`src/rtl/poly_string_synth.sv`:
```
// poly_string_synth: per-string square-wave voices with amplitude envelope, registered mixer and
// sigma-delta speaker bitstream. Define DECAY_EN to build the per-string amplitude decay prescaler.
module poly_string_synth #(
   parameter int unsigned              NUM_STRINGS = 4,
   parameter int unsigned              NUM_FRETS   = 16,
   parameter int unsigned              CNT_W       = 20,
   parameter int unsigned              AMP_W       = 8,
   parameter int unsigned              DECAY_DIV   = 390625,
   parameter logic [6*NUM_STRINGS-1:0] NOTE_BASE   = {6'd15, 6'd10, 6'd5, 6'd0},
   localparam int unsigned             MIX_W       = AMP_W + $clog2(NUM_STRINGS)
) (
   input  logic                   clk,
   input  logic                   reset,
   input  logic [NUM_FRETS-1:0]   frets,
   input  logic [NUM_STRINGS-1:0] pluck,
   output logic [NUM_STRINGS-1:0] active,
   output logic [MIX_W-1:0]       mix,
   output logic                   speaker
);

   if (NUM_STRINGS < 1 || NUM_STRINGS > 8 || DECAY_DIV < 1) begin : g_bad_cfg
      $error("poly_string_synth: NUM_STRINGS must be 1..8 and DECAY_DIV >= 1");
   end

   // Half-period table covers one octave from E2; higher octaves halve by shifting.
   function automatic logic [CNT_W-1:0] half_period(input logic [6:0] note);
      logic [19:0] base;
      case (note % 7'd12)
         7'd0:    base = 20'd606722;
         7'd1:    base = 20'd572672;
         7'd2:    base = 20'd540541;
         7'd3:    base = 20'd510204;
         7'd4:    base = 20'd481556;
         7'd5:    base = 20'd454545;
         7'd6:    base = 20'd429037;
         7'd7:    base = 20'd404957;
         7'd8:    base = 20'd382234;
         7'd9:    base = 20'd360776;
         7'd10:   base = 20'd340530;
         default: base = 20'd321419;
      endcase
      return CNT_W'(base >> (note / 7'd12));
   endfunction

   logic [6:0]             fret;
   logic                   fret_found;
   logic [NUM_STRINGS-1:0] pluck_q;
   logic [AMP_W-1:0]       sample [NUM_STRINGS];
   logic [MIX_W-1:0]       mix_d, mix_q;
   logic [MIX_W:0]         acc_d, acc_q;

   always_comb begin
      fret       = '0;
      fret_found = 1'b0;
      for (int unsigned i = 0; i < NUM_FRETS; i++) begin
         if (frets[i] && !fret_found) begin
            fret       = 7'(i + 1);
            fret_found = 1'b1;
         end
      end
   end

   always_ff @(posedge clk or negedge reset) begin
      if (!reset) pluck_q <= '0;
      else        pluck_q <= pluck;
   end

   for (genvar s = 0; s < NUM_STRINGS; s++) begin : g_string
      logic [CNT_W-1:0] cnt_q, per_q, hp;
      logic [AMP_W-1:0] amp_q;
      logic             sq_q, rise, amp_dec;

      assign hp   = half_period(7'(NOTE_BASE[6*s +: 6]) + fret);
      assign rise = pluck[s] & ~pluck_q[s];

`ifdef DECAY_EN
      localparam int unsigned      PRE_W    = (DECAY_DIV > 1) ? $clog2(DECAY_DIV) : 1;
      localparam logic [PRE_W-1:0] PRE_LAST = PRE_W'(DECAY_DIV - 1);
      logic [PRE_W-1:0] pre_q;

      always_ff @(posedge clk or negedge reset) begin
         if (!reset)                                       pre_q <= '0;
         else if (rise || !pluck[s] || pre_q == PRE_LAST)  pre_q <= '0;
         else                                              pre_q <= pre_q + PRE_W'(1);
      end

      assign amp_dec   = pluck[s] & ~rise & (pre_q == PRE_LAST);
      assign active[s] = pluck_q[s] & (amp_q != '0);
`else
      assign amp_dec   = 1'b0;
      assign active[s] = pluck_q[s];
`endif

      // Period register reloads only on pluck and toggles, so fret moves land on a clean edge.
      always_ff @(posedge clk or negedge reset) begin
         if (!reset) begin
            cnt_q <= '0;
            per_q <= '0;
            sq_q  <= 1'b0;
            amp_q <= '0;
         end else if (rise) begin
            cnt_q <= '0;
            per_q <= hp;
            sq_q  <= 1'b1;
            amp_q <= '1;
         end else if (pluck[s]) begin
            if (cnt_q >= per_q) begin
               cnt_q <= '0;
               per_q <= hp;
               sq_q  <= ~sq_q;
            end else begin
               cnt_q <= cnt_q + CNT_W'(1);
            end
            if (amp_dec && amp_q != '0) amp_q <= amp_q - AMP_W'(1);
         end else begin
            cnt_q <= '0;
            sq_q  <= 1'b0;
            amp_q <= '0;
         end
      end

      assign sample[s] = sq_q ? amp_q : '0;
   end

   always_comb begin
      mix_d = '0;
      for (int unsigned i = 0; i < NUM_STRINGS; i++) mix_d = mix_d + MIX_W'(sample[i]);
   end

   // First-order sigma-delta: the carry out of the MIX_W-bit accumulator is the speaker bit.
   assign acc_d = {1'b0, acc_q[MIX_W-1:0]} + {1'b0, mix_q};

   always_ff @(posedge clk or negedge reset) begin
      if (!reset) begin
         mix_q <= '0;
         acc_q <= '0;
      end else begin
         mix_q <= mix_d;
         acc_q <= acc_d;
      end
   end

   assign mix     = mix_q;
   assign speaker = acc_q[MIX_W];

endmodule
```
`config.mk`:
```
export PLATFORM = asap7
export DESIGN_NAME = poly_string_synth
export DESIGN_NICKNAME = d
export VERILOG_FILES = /design/src/rtl/poly_string_synth.sv
export SDC_FILE = /design/constraint.sdc
export NUM_CORES = 1
export LEC_CHECK = 0
export ABC_AREA = 1
export BUFFER_PORTS_ARGS = -buffer_cell BUFx2_ASAP7_75t_R
export CORE_MARGIN = 1.5
export CORE_UTILIZATION = 47
export CORNER = WC
export DETAILED_ROUTE_END_ITERATION = 16
export PLACE_DENSITY = 0.66
export SYNTH_ARGS = -nofsm -noshare
export SYNTH_HDL_FRONTEND = slang
export SYNTH_SLANG_ARGS = --single-unit
```
`constraint.sdc`:
```
# times in ps, capacitances in fF
create_clock -name clk -period 1670 [get_ports clk]
set_input_delay 83.5 -clock clk [delete_from_list [all_inputs] [get_ports clk]]
set_output_delay 83.5 -clock clk [all_outputs]
set_load 0.5 [all_outputs]
```
==> flow_metrics.tcl, run 1 <==
set metrics [dict create \
    totalPowerFinal_w 0.000252 \
    drtAntennaViolNets 0 \
    clockBufferDepth 2 \
    final_core_util_pct 53.0 \
    yosys_warnings 1 \
    cts_root_buf "BUFx4" \
    ys_types 45 \
    grt_use_total_pct 8.22 \
    hold_class "input port to asynchronous set/reset pin" \
    totalWireLength_um 3360 \
    ir_worst_vdd_mv 0.556 \
    nets 1644 \
    dp_worst_setup_slack_ps 784 \
    cp-end-kind "register" \
    critPathRequiredTime_ps 1768 \
    rows 71 \
    tns_ps 0 \
    path_clk_slew_ps 26 \
    grt_pass1_wl_um 5480 \
    die_area_um2 502 \
    drt_first_pass_iters 4 \
    post-route-period-util_pct 50.2 \
    die_y_um 22.4 \
    synth_top_area_share_pct 39.4 \
    yosysTopAreaCell "DFFASRHQNx1" \
    drc 0 \
    finalSetupViolCount 0 \
    avgRoutedWirePerCell_um 1.90 \
    postSynthCellCount 1386 \
    cts_resized 0 \
    via_per_inst 6.82 \
    synth_top_flop_cell "DFFASRHQNx1" \
    layout_setup_ws_ps 832 \
    diodes 0 \
    synth_most_common_cell "INVx1" \
    skew_ps 10.3 \
    synth_commonest_cells "255 x INVx1, 184 x DFFASRHQNx1, 179 x NAND2x1" \
    p_per_area_nw_per_um2 1280 \
    multi_input_area_um2 93.3 \
    startpoint_type "register" \
    arrival_ps 936 \
    design_area_um2 197 \
    post_synth.cell_area_avg_um2 0.128 \
    cpPeakStageDelay_ps 111 \
    path_class "register to register" \
    drive_gt1_share_pct 16.4 \
    synth_area_um2 177 \
    fillCellCount 1991 \
    period_needed_ps 838 \
    crit_path_frequent_cell "INVx1" \
    clock-sinks 184 \
    status "finished clean" \
    maxCapViolCount 0 \
    cts_buffers 17 \
    num_vias 12075 \
    fp.dieW_um 22.4 \
    cp_max_fo 20 \
    synthTopCellsByArea "DFFASRHQNx1 39%, NAND2x1 8.8%, NOR2x1 7.0%, INVx1 6.3%, AND3x1 5.0%" \
    place_congestion 0.570 \
    grt_overflow 0 \
    dpl.hpwl_um 2610 \
    crit_chain "INVx1, NOR2x1, OR4x1, INVx1, AND4x1, AND2x2, INVx1, OR4x1, AND3x1, NOR2x1, BUFx2, INVx1, BUFx2, AOI21x1, AO21x1" \
    syn2layout_area_growth_pct 11.3 \
    place_area_um2 190 \
    ys_seq_area_share_pct 39.4 \
    htreeDepth 4 \
    grt_pass1_vias 11102 \
    clk_latency_ps 132 \
    regArea_um2 69.8 \
    worst_pin_slew_ps 242 \
    p_leak_nw 1830 \
    initial_utilization_pct 47.7 \
    slew_violations 0 \
    rsz0062_at_grt "no" \
    synthArstFlopShare_pct 100 \
    cts_tree "done" \
    grt_max_degree 58 \
    fmax_mhz 1190 \
    synth_seq_cells 184 \
    cpMaxStageDelayCell "DFFASRHQNx1" \
    io_buffers 36 \
    ioPinCount 37 \
    slew_headroom_pct 24.3 \
    core-area_um2 372 \
    drt_iter0_markers 260 \
    hold_violations 0 \
]
metrics by stage:
step | std cells | hold slack (ps)
after floorplan | 1572 | 55.3
after global placement | 1725 | 82.6
after detailed placement | 1725 | 82.9
after CTS | 1769 | 2.90
after global routing | 1771 | 3.10
final | 1771 | 10.6
repair_timing:
item / CTS / global route
setup buffers: 0 / 0
hold buffers: 12 / 2
hold endpoints to repair: 89 / 2
cells by family after synthesis:
logic type,Yosys count,share of synthesized area (%)
flip-flops,184,39.4
AO/OA/AOI/OAI,305,19.3
buffers and inverters,293,7.90
XOR/XNOR,30,2.72
adder cells (fa/ha/maj),24,2.03
other,2,0.0494
AND/OR/NAND/NOR,548,28.6
final cells by class:
| cell class | instances | share of cell area (%) |
|---|---|---|
| Sequential cell | 184 | 35.4 |
| Tap cell | 142 | 2.10 |
| Tie cell | 188 | 4.17 |
| Inverter | 260 | 5.83 |
| Clock buffer | 19 | 1.78 |
| Multi-Input combinational cell | 907 | 47.3 |
| Timing Repair Buffer | 58 | 2.24 |
| Clock inverter | 13 | 1.14 |
critical path, delay by kind of cell (launching register included):
kind | cells | cell delay [ps]
buffers and inverters | 6 | 318
DFF | 1 | 111
AOI/OAI and AO/OA | 2 | 86
and+or+nand+nor | 7 | 274
cells in the final DEF, fill, tap and decap left out, types with 8 or more instances in the layout:
master	synthesis	final
AO22x1	10	10
AOI21x1	50	50
XNOR2x2	13	13
OR4x1	8	8
AOI22x1	29	29
OA211x2	10	10
TIEHIx1	1	184
BUFx10	0	16
BUFx2	30	57
NOR2x1	141	141
MAJx2	18	18
OA21x2	33	33
AND3x1	102	102
AND2x2	61	61
OR3x1	20	20
AO21x1	91	91
OAI21x1	61	61
XOR2x2	17	17
INVx1	255	255
NAND2x1	179	179
DFFASRHQNx1	184	184
where the power goes:
part | internal (W) | switching (W)
clock network | 0.0000383 | 0.0000417
logic | 0.0000323 | 0.0000386
registers | 0.0000888 | 0.0000103
total | 0.000159 | 0.0000906
state kept, by name (all words and copies together), names as in the netlist:
| signal | count |
|---|---|
| acc_q | 11 |
| active | 4 |
| g_string.amp_q | 4 |
| g_string.cnt_q | 80 |
| g_string.per_q | 76 |
| g_string.sq_q | 4 |
| mix | 5 |
layer usage:
| layer | vias to the layer above | global-route usage (%) | wire (um) | part of all wire (%) |
|---|---|---|---|---|
| M7 | - | 0 | 0 | 0 |
| M6 | 0 | 0 | 0 | 0 |
| M5 | 0 | 1.08 | 25 | 0.74 |
| M4 | 29 | 2.28 | 287 | 8.5 |
| M3 | 531 | 16.5 | 1660 | 49 |
| M2 | 6811 | 20.2 | 1380 | 41 |
| M1 | 4704 | - | - | - |
final timing paths:
path | start | endpoint | slack [ps] | cells past startpoint
setup / recovery | g_string[1].cnt_q[15] | g_string[1].per_q[16] | 832 | 15
hold / removal | reset | g_string[1].cnt_q[12] | 11 | 3
setup reg to reg | g_string[1].cnt_q[15] | g_string[1].per_q[16] | 832 | 15
hold reg to reg | g_string[1].per_q[4] | g_string[1].per_q[4] | 83 | 1
max in group asynchronous | reset | g_string[2].cnt_q[17] | 1461 | 4
min in group clk | pluck[3] | g_string[3].amp_q[6] | 13 | 3
No activity file was read; power rests on OpenSTA's default activity.
==> inputs of run 2 (changes only) <==
--- a/config.mk
+++ b/config.mk
@@ -5,13 +5,13 @@
 export SDC_FILE = /design/constraint.sdc
 export NUM_CORES = 1
 export LEC_CHECK = 0
-export ABC_AREA = 1
+export ABC_AREA = 0
 export BUFFER_PORTS_ARGS = -buffer_cell BUFx2_ASAP7_75t_R
 export CORE_MARGIN = 1.5
 export CORE_UTILIZATION = 47
 export CORNER = WC
 export DETAILED_ROUTE_END_ITERATION = 16
-export PLACE_DENSITY = 0.66
+export PLACE_DENSITY = 0.69
 export SYNTH_ARGS = -nofsm -noshare
 export SYNTH_HDL_FRONTEND = slang
 export SYNTH_SLANG_ARGS = --single-unit
==> constraint.sdc (replaced) <==
# times in ps, capacitances in fF
create_clock -name clk -period 731 [get_ports clk]
set_input_delay 36.55 -clock clk [delete_from_list [all_inputs] [get_ports clk]]
set_output_delay 36.55 -clock clk [all_outputs]
set_load 0.5 [all_outputs]
==> flow_metrics.tcl, run 2 <==
set metrics [dict create \
    fp.dieW_um 22.0 \
    via_per_inst 7.60 \
    rsz0062_at_grt "no" \
    worst_pin_slew_ps 292 \
    grt_overflow 0 \
    grt_pass1_vias 11069 \
    diodes 0 \
    synth_top_flop_cell "DFFASRHQNx1" \
    arrival_ps 801 \
    layout_common_cells "184 x DFFASRHQNx1, 184 x TIEHIx1, 144 x INVx1" \
    maxCapViolCount 0 \
    synth_seq_cells 184 \
    synthArstFlopShare_pct 100 \
    largest_register_ffs 80 \
    layout_setup_ws_ps 27.5 \
    slew_violations 0 \
    hold_ws_ps 8.37 \
    finalSetupViolCount 0 \
    die_area_um2 485 \
    drt_iter0_markers 429 \
    dpl.hpwl_um 2620 \
    rows 69 \
    path_buf_inv 0 \
    drt_first_pass_iters 4 \
    startpoint_type "register" \
    initial_utilization_pct 48.1 \
    p_per_area_nw_per_um2 2950 \
    hold_violations 0 \
    io_buffers 36 \
    regArea_um2 69.8 \
    clk_latency_ps 131 \
    final_core_util_pct 54.2 \
    ioPinCount 37 \
    cts_root_buf "BUFx4" \
    top_register "g_string.cnt_q" \
    cpPeakStageDelay_ps 109 \
    yosys_warnings 1 \
    grt_use_total_pct 8.74 \
    reg.largest.list "g_string.cnt_q: 80 flops, g_string.per_q: 76 flops, acc_q: 11 flops" \
    yosysTopAreaCell "DFFASRHQNx1" \
    num_vias 12388 \
    critPathRequiredTime_ps 828 \
    path_clk_slew_ps 27 \
    syn2layout_area_growth_pct 12.6 \
    fillCellCount 1902 \
    drive_gt1_share_pct 28.2 \
    dp_worst_setup_slack_ps 24.2 \
    htreeDepth 4 \
    synth_most_common_cell "DFFASRHQNx1" \
    fmax_mhz 1420 \
    grt_pass1_wl_um 5570 \
    multi_input_area_um2 89.6 \
    cts_tree "done" \
    drc 0 \
    synthTopCellsByArea "DFFASRHQNx1 41%, NAND2x1 5.3%, AO21x1 4.9%, OA21x2 4.7%, AND3x1 4.4%" \
    clock-sinks 184 \
    ys_types 43 \
    cp_top_family "simple AND/OR/NAND/NOR gates" \
    crit_path_frequent_cell "OR3x1" \
    cp-end-kind "register" \
    status "finished clean" \
    period_needed_ps 704 \
    post-route-period-util_pct 96.2 \
    ir_worst_vdd_mv 1.43 \
    drtAntennaViolNets 0 \
    slew_headroom_pct 8.81 \
    nets 1506 \
    place_area_um2 184 \
    totalWireLength_um 3520 \
    clockBufferDepth 2 \
    p_leak_nw 1860 \
    tns_ps 0 \
    crit_chain "OR4x1, OR3x1, OR3x1, OR4x1, OR3x1, OR2x2, OR3x1, OR2x2, XNOR2x2, AND2x2" \
    cpMaxStageDelayCell "DFFASRHQNx1" \
    post_synth.cell_area_avg_um2 0.138 \
    synth_top_area_share_pct 41.0 \
    grt_max_degree 78 \
    cp_max_fo 4 \
    core-area_um2 353 \
    hold_class "input port to register" \
    cts_buffers 17 \
    design_area_um2 191 \
    synth_area_um2 170 \
    synth_commonest_cells "184 x DFFASRHQNx1, 144 x INVx1, 102 x NAND2x1" \
    skew_ps 8.85 \
    cts_setup_buffers 0 \
    die_y_um 22.0 \
    avgRoutedWirePerCell_um 2.16 \
    postSynthCellCount 1230 \
    path_class "register to register" \
    place_congestion 0.622 \
    ys_seq_area_share_pct 41.0 \
]
[run 2: kinds of logic (layout without fill, tap and decap cells)]
kind of cell             after synthesis  count (layout)  synth area share [%]
other                                  2             188                0.0515
AO/OA/AOI/OAI                        362             362                  24.4
buffers and inverters                202             277                  6.20
adder cells (fa/ha/maj)               22              22                  1.96
AND/OR/NAND/NOR                      410             410                  21.9
flip-flops                           184             184                  41.0
XOR/XNOR                              48              48                  4.53
[run 2: routing by layer]
| metal | part of all wire (%) | global-route usage, % | wire length (um) |
|---|---|---|---|
| M2 | 38 | 21.3 | 1360 |
| M3 | 49 | 17.2 | 1740 |
| M4 | 10 | 2.67 | 362 |
| M5 | 1.8 | 1.56 | 65 |
| M6 | 0 | 0 | 0 |
| M7 | 0 | 0 | 0 |
[run 2: metrics by stage]
step,std cells,power (W)
final,1629,0.000564
after floorplan,1416,0.000356
after global routing,1629,0.000584
after CTS,1629,0.000566
after global placement,1579,0.000379
after detailed placement,1579,0.000381
[run 2: final cells by class]
type / instances / share of cell area (%)
timing repair buffer: 101 / 4.06
clock inverter: 11 / 0.884
sequential: 184 / 36.5
clock buffer: 21 / 2.07
tie: 188 / 4.30
multi-input combinational: 842 / 46.8
tap: 138 / 2.10
inverter: 144 / 3.29
[run 2: worst paths after layout]
path	startpoint	slack [ps]	end	depth (start not counted)
setup / recovery	g_string[2].cnt_q[3]	27	g_string[2].cnt_q[17]	10
hold / removal	pluck[2]	8	active[2]	3
setup reg to reg	g_string[2].cnt_q[3]	27	g_string[2].cnt_q[17]	10
hold reg to reg	g_string[2].per_q[9]	84	g_string[2].per_q[9]	1
max in group asynchronous	reset	616	g_string[1].per_q[4]	4
min in group asynchronous	reset	13	g_string[0].amp_q[6]	4
[run 2: power breakdown]
part | internal [W] | switching [W]
clock network | 0.0000944 | 0.0000905
registers | 0.000204 | 0.0000195
logic | 0.0000773 | 0.0000764
[run 2: repair_timing]
| action | 4_1_cts | 5_1_grt |
|---|---|---|
| gates resized for setup | 0 | 0 |
| setup endpoints to repair | 0 | 0 |
| hold buffers | 18 | 0 |
| hold endpoints to repair | 68 | 0 |
[run 2: worst reg2reg max path, delay by kind of cell, from the launching register on]
family,cells,stage delay (ps)
AND/OR/NAND/NOR,9,519
XOR/XNOR,1,44
flip-flops,1,109
==> inputs of run 3 (changes only) <==
--- a/config.mk
+++ b/config.mk
@@ -7,11 +7,14 @@
 export LEC_CHECK = 0
 export ABC_AREA = 0
 export BUFFER_PORTS_ARGS = -buffer_cell BUFx2_ASAP7_75t_R
+export CELL_PAD_IN_SITES_DETAIL_PLACEMENT = 0
+export CELL_PAD_IN_SITES_GLOBAL_PLACEMENT = 2
 export CORE_MARGIN = 1.5
-export CORE_UTILIZATION = 47
+export CORE_UTILIZATION = 35
 export CORNER = WC
 export DETAILED_ROUTE_END_ITERATION = 16
-export PLACE_DENSITY = 0.69
+export PLACE_DENSITY = 0.73
+export SLEW_MARGIN = 5
 export SYNTH_ARGS = -nofsm -noshare
 export SYNTH_HDL_FRONTEND = slang
 export SYNTH_SLANG_ARGS = --single-unit
==> flow_metrics.tcl, run 3 (same netlist as run 2, synthesis figures left out) <==
set metrics [dict create \
    status "finished clean" \
    hold_depth 4 \
    die_y_um 25.0 \
    switchingPower_w 0.000197 \
    cts_buffers 17 \
    grt_max_degree 65 \
    clockBufferDepth 2 \
    ioPinCount 37 \
    startpoint_type "register" \
    reg2reg_slack_ps 19 \
    htreeDepth 4 \
    drtAntennaViolNets 0 \
    hold_class "input port to register" \
    p_int_w 0.000428 \
    reg.largest.list "g_string.cnt_q: 80 flops, g_string.per_q: 76 flops, acc_q: 11 flops" \
    layout_common_cells "184 x DFFASRHQNx1, 184 x TIEHIx1, 144 x INVx1" \
    r2r-end "g_string[2].cnt_q[17]" \
    skew_ps 19.5 \
    io_buffers 36 \
    fmax_mhz 1410 \
    design_area_um2 195 \
    grt_use_total_pct 7.66 \
    pwr-share-clk_pct 39.3 \
    hold_violations 0 \
    slew_headroom_pct 25.2 \
    switching_share_pct 31.5 \
    syn2layout_area_growth_pct 14.5 \
    rows 81 \
    critPathRequiredTime_ps 812 \
    finalSetupViolCount 0 \
    final_core_util_pct 40.5 \
    nets 1516 \
    ir_worst_vdd_mv 3.62 \
    dpl.hpwl_um 2890 \
    initial_utilization_pct 35.4 \
    top_register "g_string.cnt_q" \
    fp.dieW_um 25.0 \
    cts_root_buf "BUFx8" \
    grt_pass1_vias 11107 \
    cts_tree "done" \
    via_per_inst 7.43 \
    avgRoutedWirePerCell_um 2.35 \
    maxCapViolCount 0 \
    min_from "pluck[0]" \
    totalWireLength_um 3900 \
    path_class "register to register" \
    drt_iter0_markers 343 \
    p_per_area_nw_per_um2 3220 \
    path_clk_slew_ps 21 \
    grt_pass1_wl_um 6040 \
    worstReg2RegStart "g_string[2].cnt_q[0]" \
    cp_max_fo 4 \
    p_comb_share_pct 24.9 \
    slew_violations 0 \
    core-area_um2 481 \
    tns_ps 0 \
    post-route-period-util_pct 97.3 \
    worst_pin_slew_ps 239 \
    die_area_um2 627 \
    place_area_um2 186 \
    period_needed_ps 712 \
    arrival_ps 793 \
    diodes 0 \
    largest_register_ffs 80 \
    clock-sinks 184 \
    rsz0062_at_grt "no" \
    dp_worst_setup_slack_ps 7.57 \
    drive_gt1_share_pct 28.7 \
    place_congestion 0.589 \
    clk_latency_ps 127 \
    reg2reg_depth 10 \
    drc 0 \
    layout_setup_ws_ps 19.4 \
    p_leak_nw 1930 \
    hold_end "active[0]" \
    grt_overflow 0 \
    num_vias 12357 \
    p_seq_share_pct 35.8 \
    drt_first_pass_iters 4 \
    cp-end-kind "register" \
]
-- run 3: changes by cell type in the layout (fill, tap and decap cells not counted), sizes merged --
cell,change
CKINVDC,-1
BUF,+11
-- run 3: cell type report --
cell class / count / area, um^2
tap: 162 / 4.72
multi-input combinational: 842 / 89.6
timing repair buffer: 111 / 8.51
fill: 2462 / 286
tie: 188 / 8.22
clock inverter: 10 / 1.43
inverter: 144 / 6.30
clock buffer: 22 / 6.07
sequential: 184 / 69.8
-- run 3: how the worst max path moves through the flow --
stage	startpoint	to	slack (ps)	cells past startpoint
6_report	g_string[2].cnt_q[0]	g_string[2].cnt_q[17]	19	10
5_1_grt	g_string[2].cnt_q[0]	g_string[2].cnt_q[17]	7	10
4_1_cts	g_string[2].cnt_q[0]	g_string[2].cnt_q[17]	29	10
3_5_place_dp	frets[4]	g_string[3].per_q[5]	8	10
3_3_place_gp	frets[4]	g_string[3].per_q[5]	21	10
2_1_floorplan	g_string[0].cnt_q[0]	g_string[0].cnt_q[19]	0.7	10
-- run 3: metrics by stage --
step	hold slack [ps]	power, W	std cells
floorplan	8.30	0.000356	1416
global placement	52.6	0.000382	1615
detailed placement	52.7	0.000383	1615
CTS	0.385	0.000633	1660
global route	2.55	0.000652	1663
finish	10.2	0.000627	1663
-- run 3: layer usage --
layer | wire (um) | part of all wire [%] | GRT usage (%)
M3 | 1910 | 49 | 15.1
M2 | 1650 | 42 | 18.6
M6 | 0 | 0 | 0
M4 | 280 | 7.2 | 2.24
M7 | 0 | 0 | 0
M5 | 60 | 1.5 | 1.64
-- run 3: power groups by stage --
stage                     clock, W  combinational, W  sequential, W
after floorplan                  0          0.000130       0.000226
after global placement           0          0.000154       0.000228
after detailed placement         0          0.000154       0.000228
after CTS                 0.000251          0.000156       0.000225
after global routing      0.000261          0.000165       0.000226
final                     0.000246          0.000156       0.000225
-- run 3: repair_timing --
| item | in CTS | in global routing |
|---|---|---|
| setup buffers | 0 | 0 |
| hold buffers | 13 | 3 |
| setup endpoints to repair | 0 | 0 |
| endpoints found under the hold margin | 84 | 3 |
-- run 3: worst max-delay path, cell delays in order, from the launching register on --
cell         delay, ps
DFFASRHQNx1         92
OR4x1               79
OR3x1               65
OR3x1               55
OR4x1               78
OR3x1               66
OR2x2               50
OR3x1               58
OR2x2               47
XNOR2x2             45
AND2x2              28
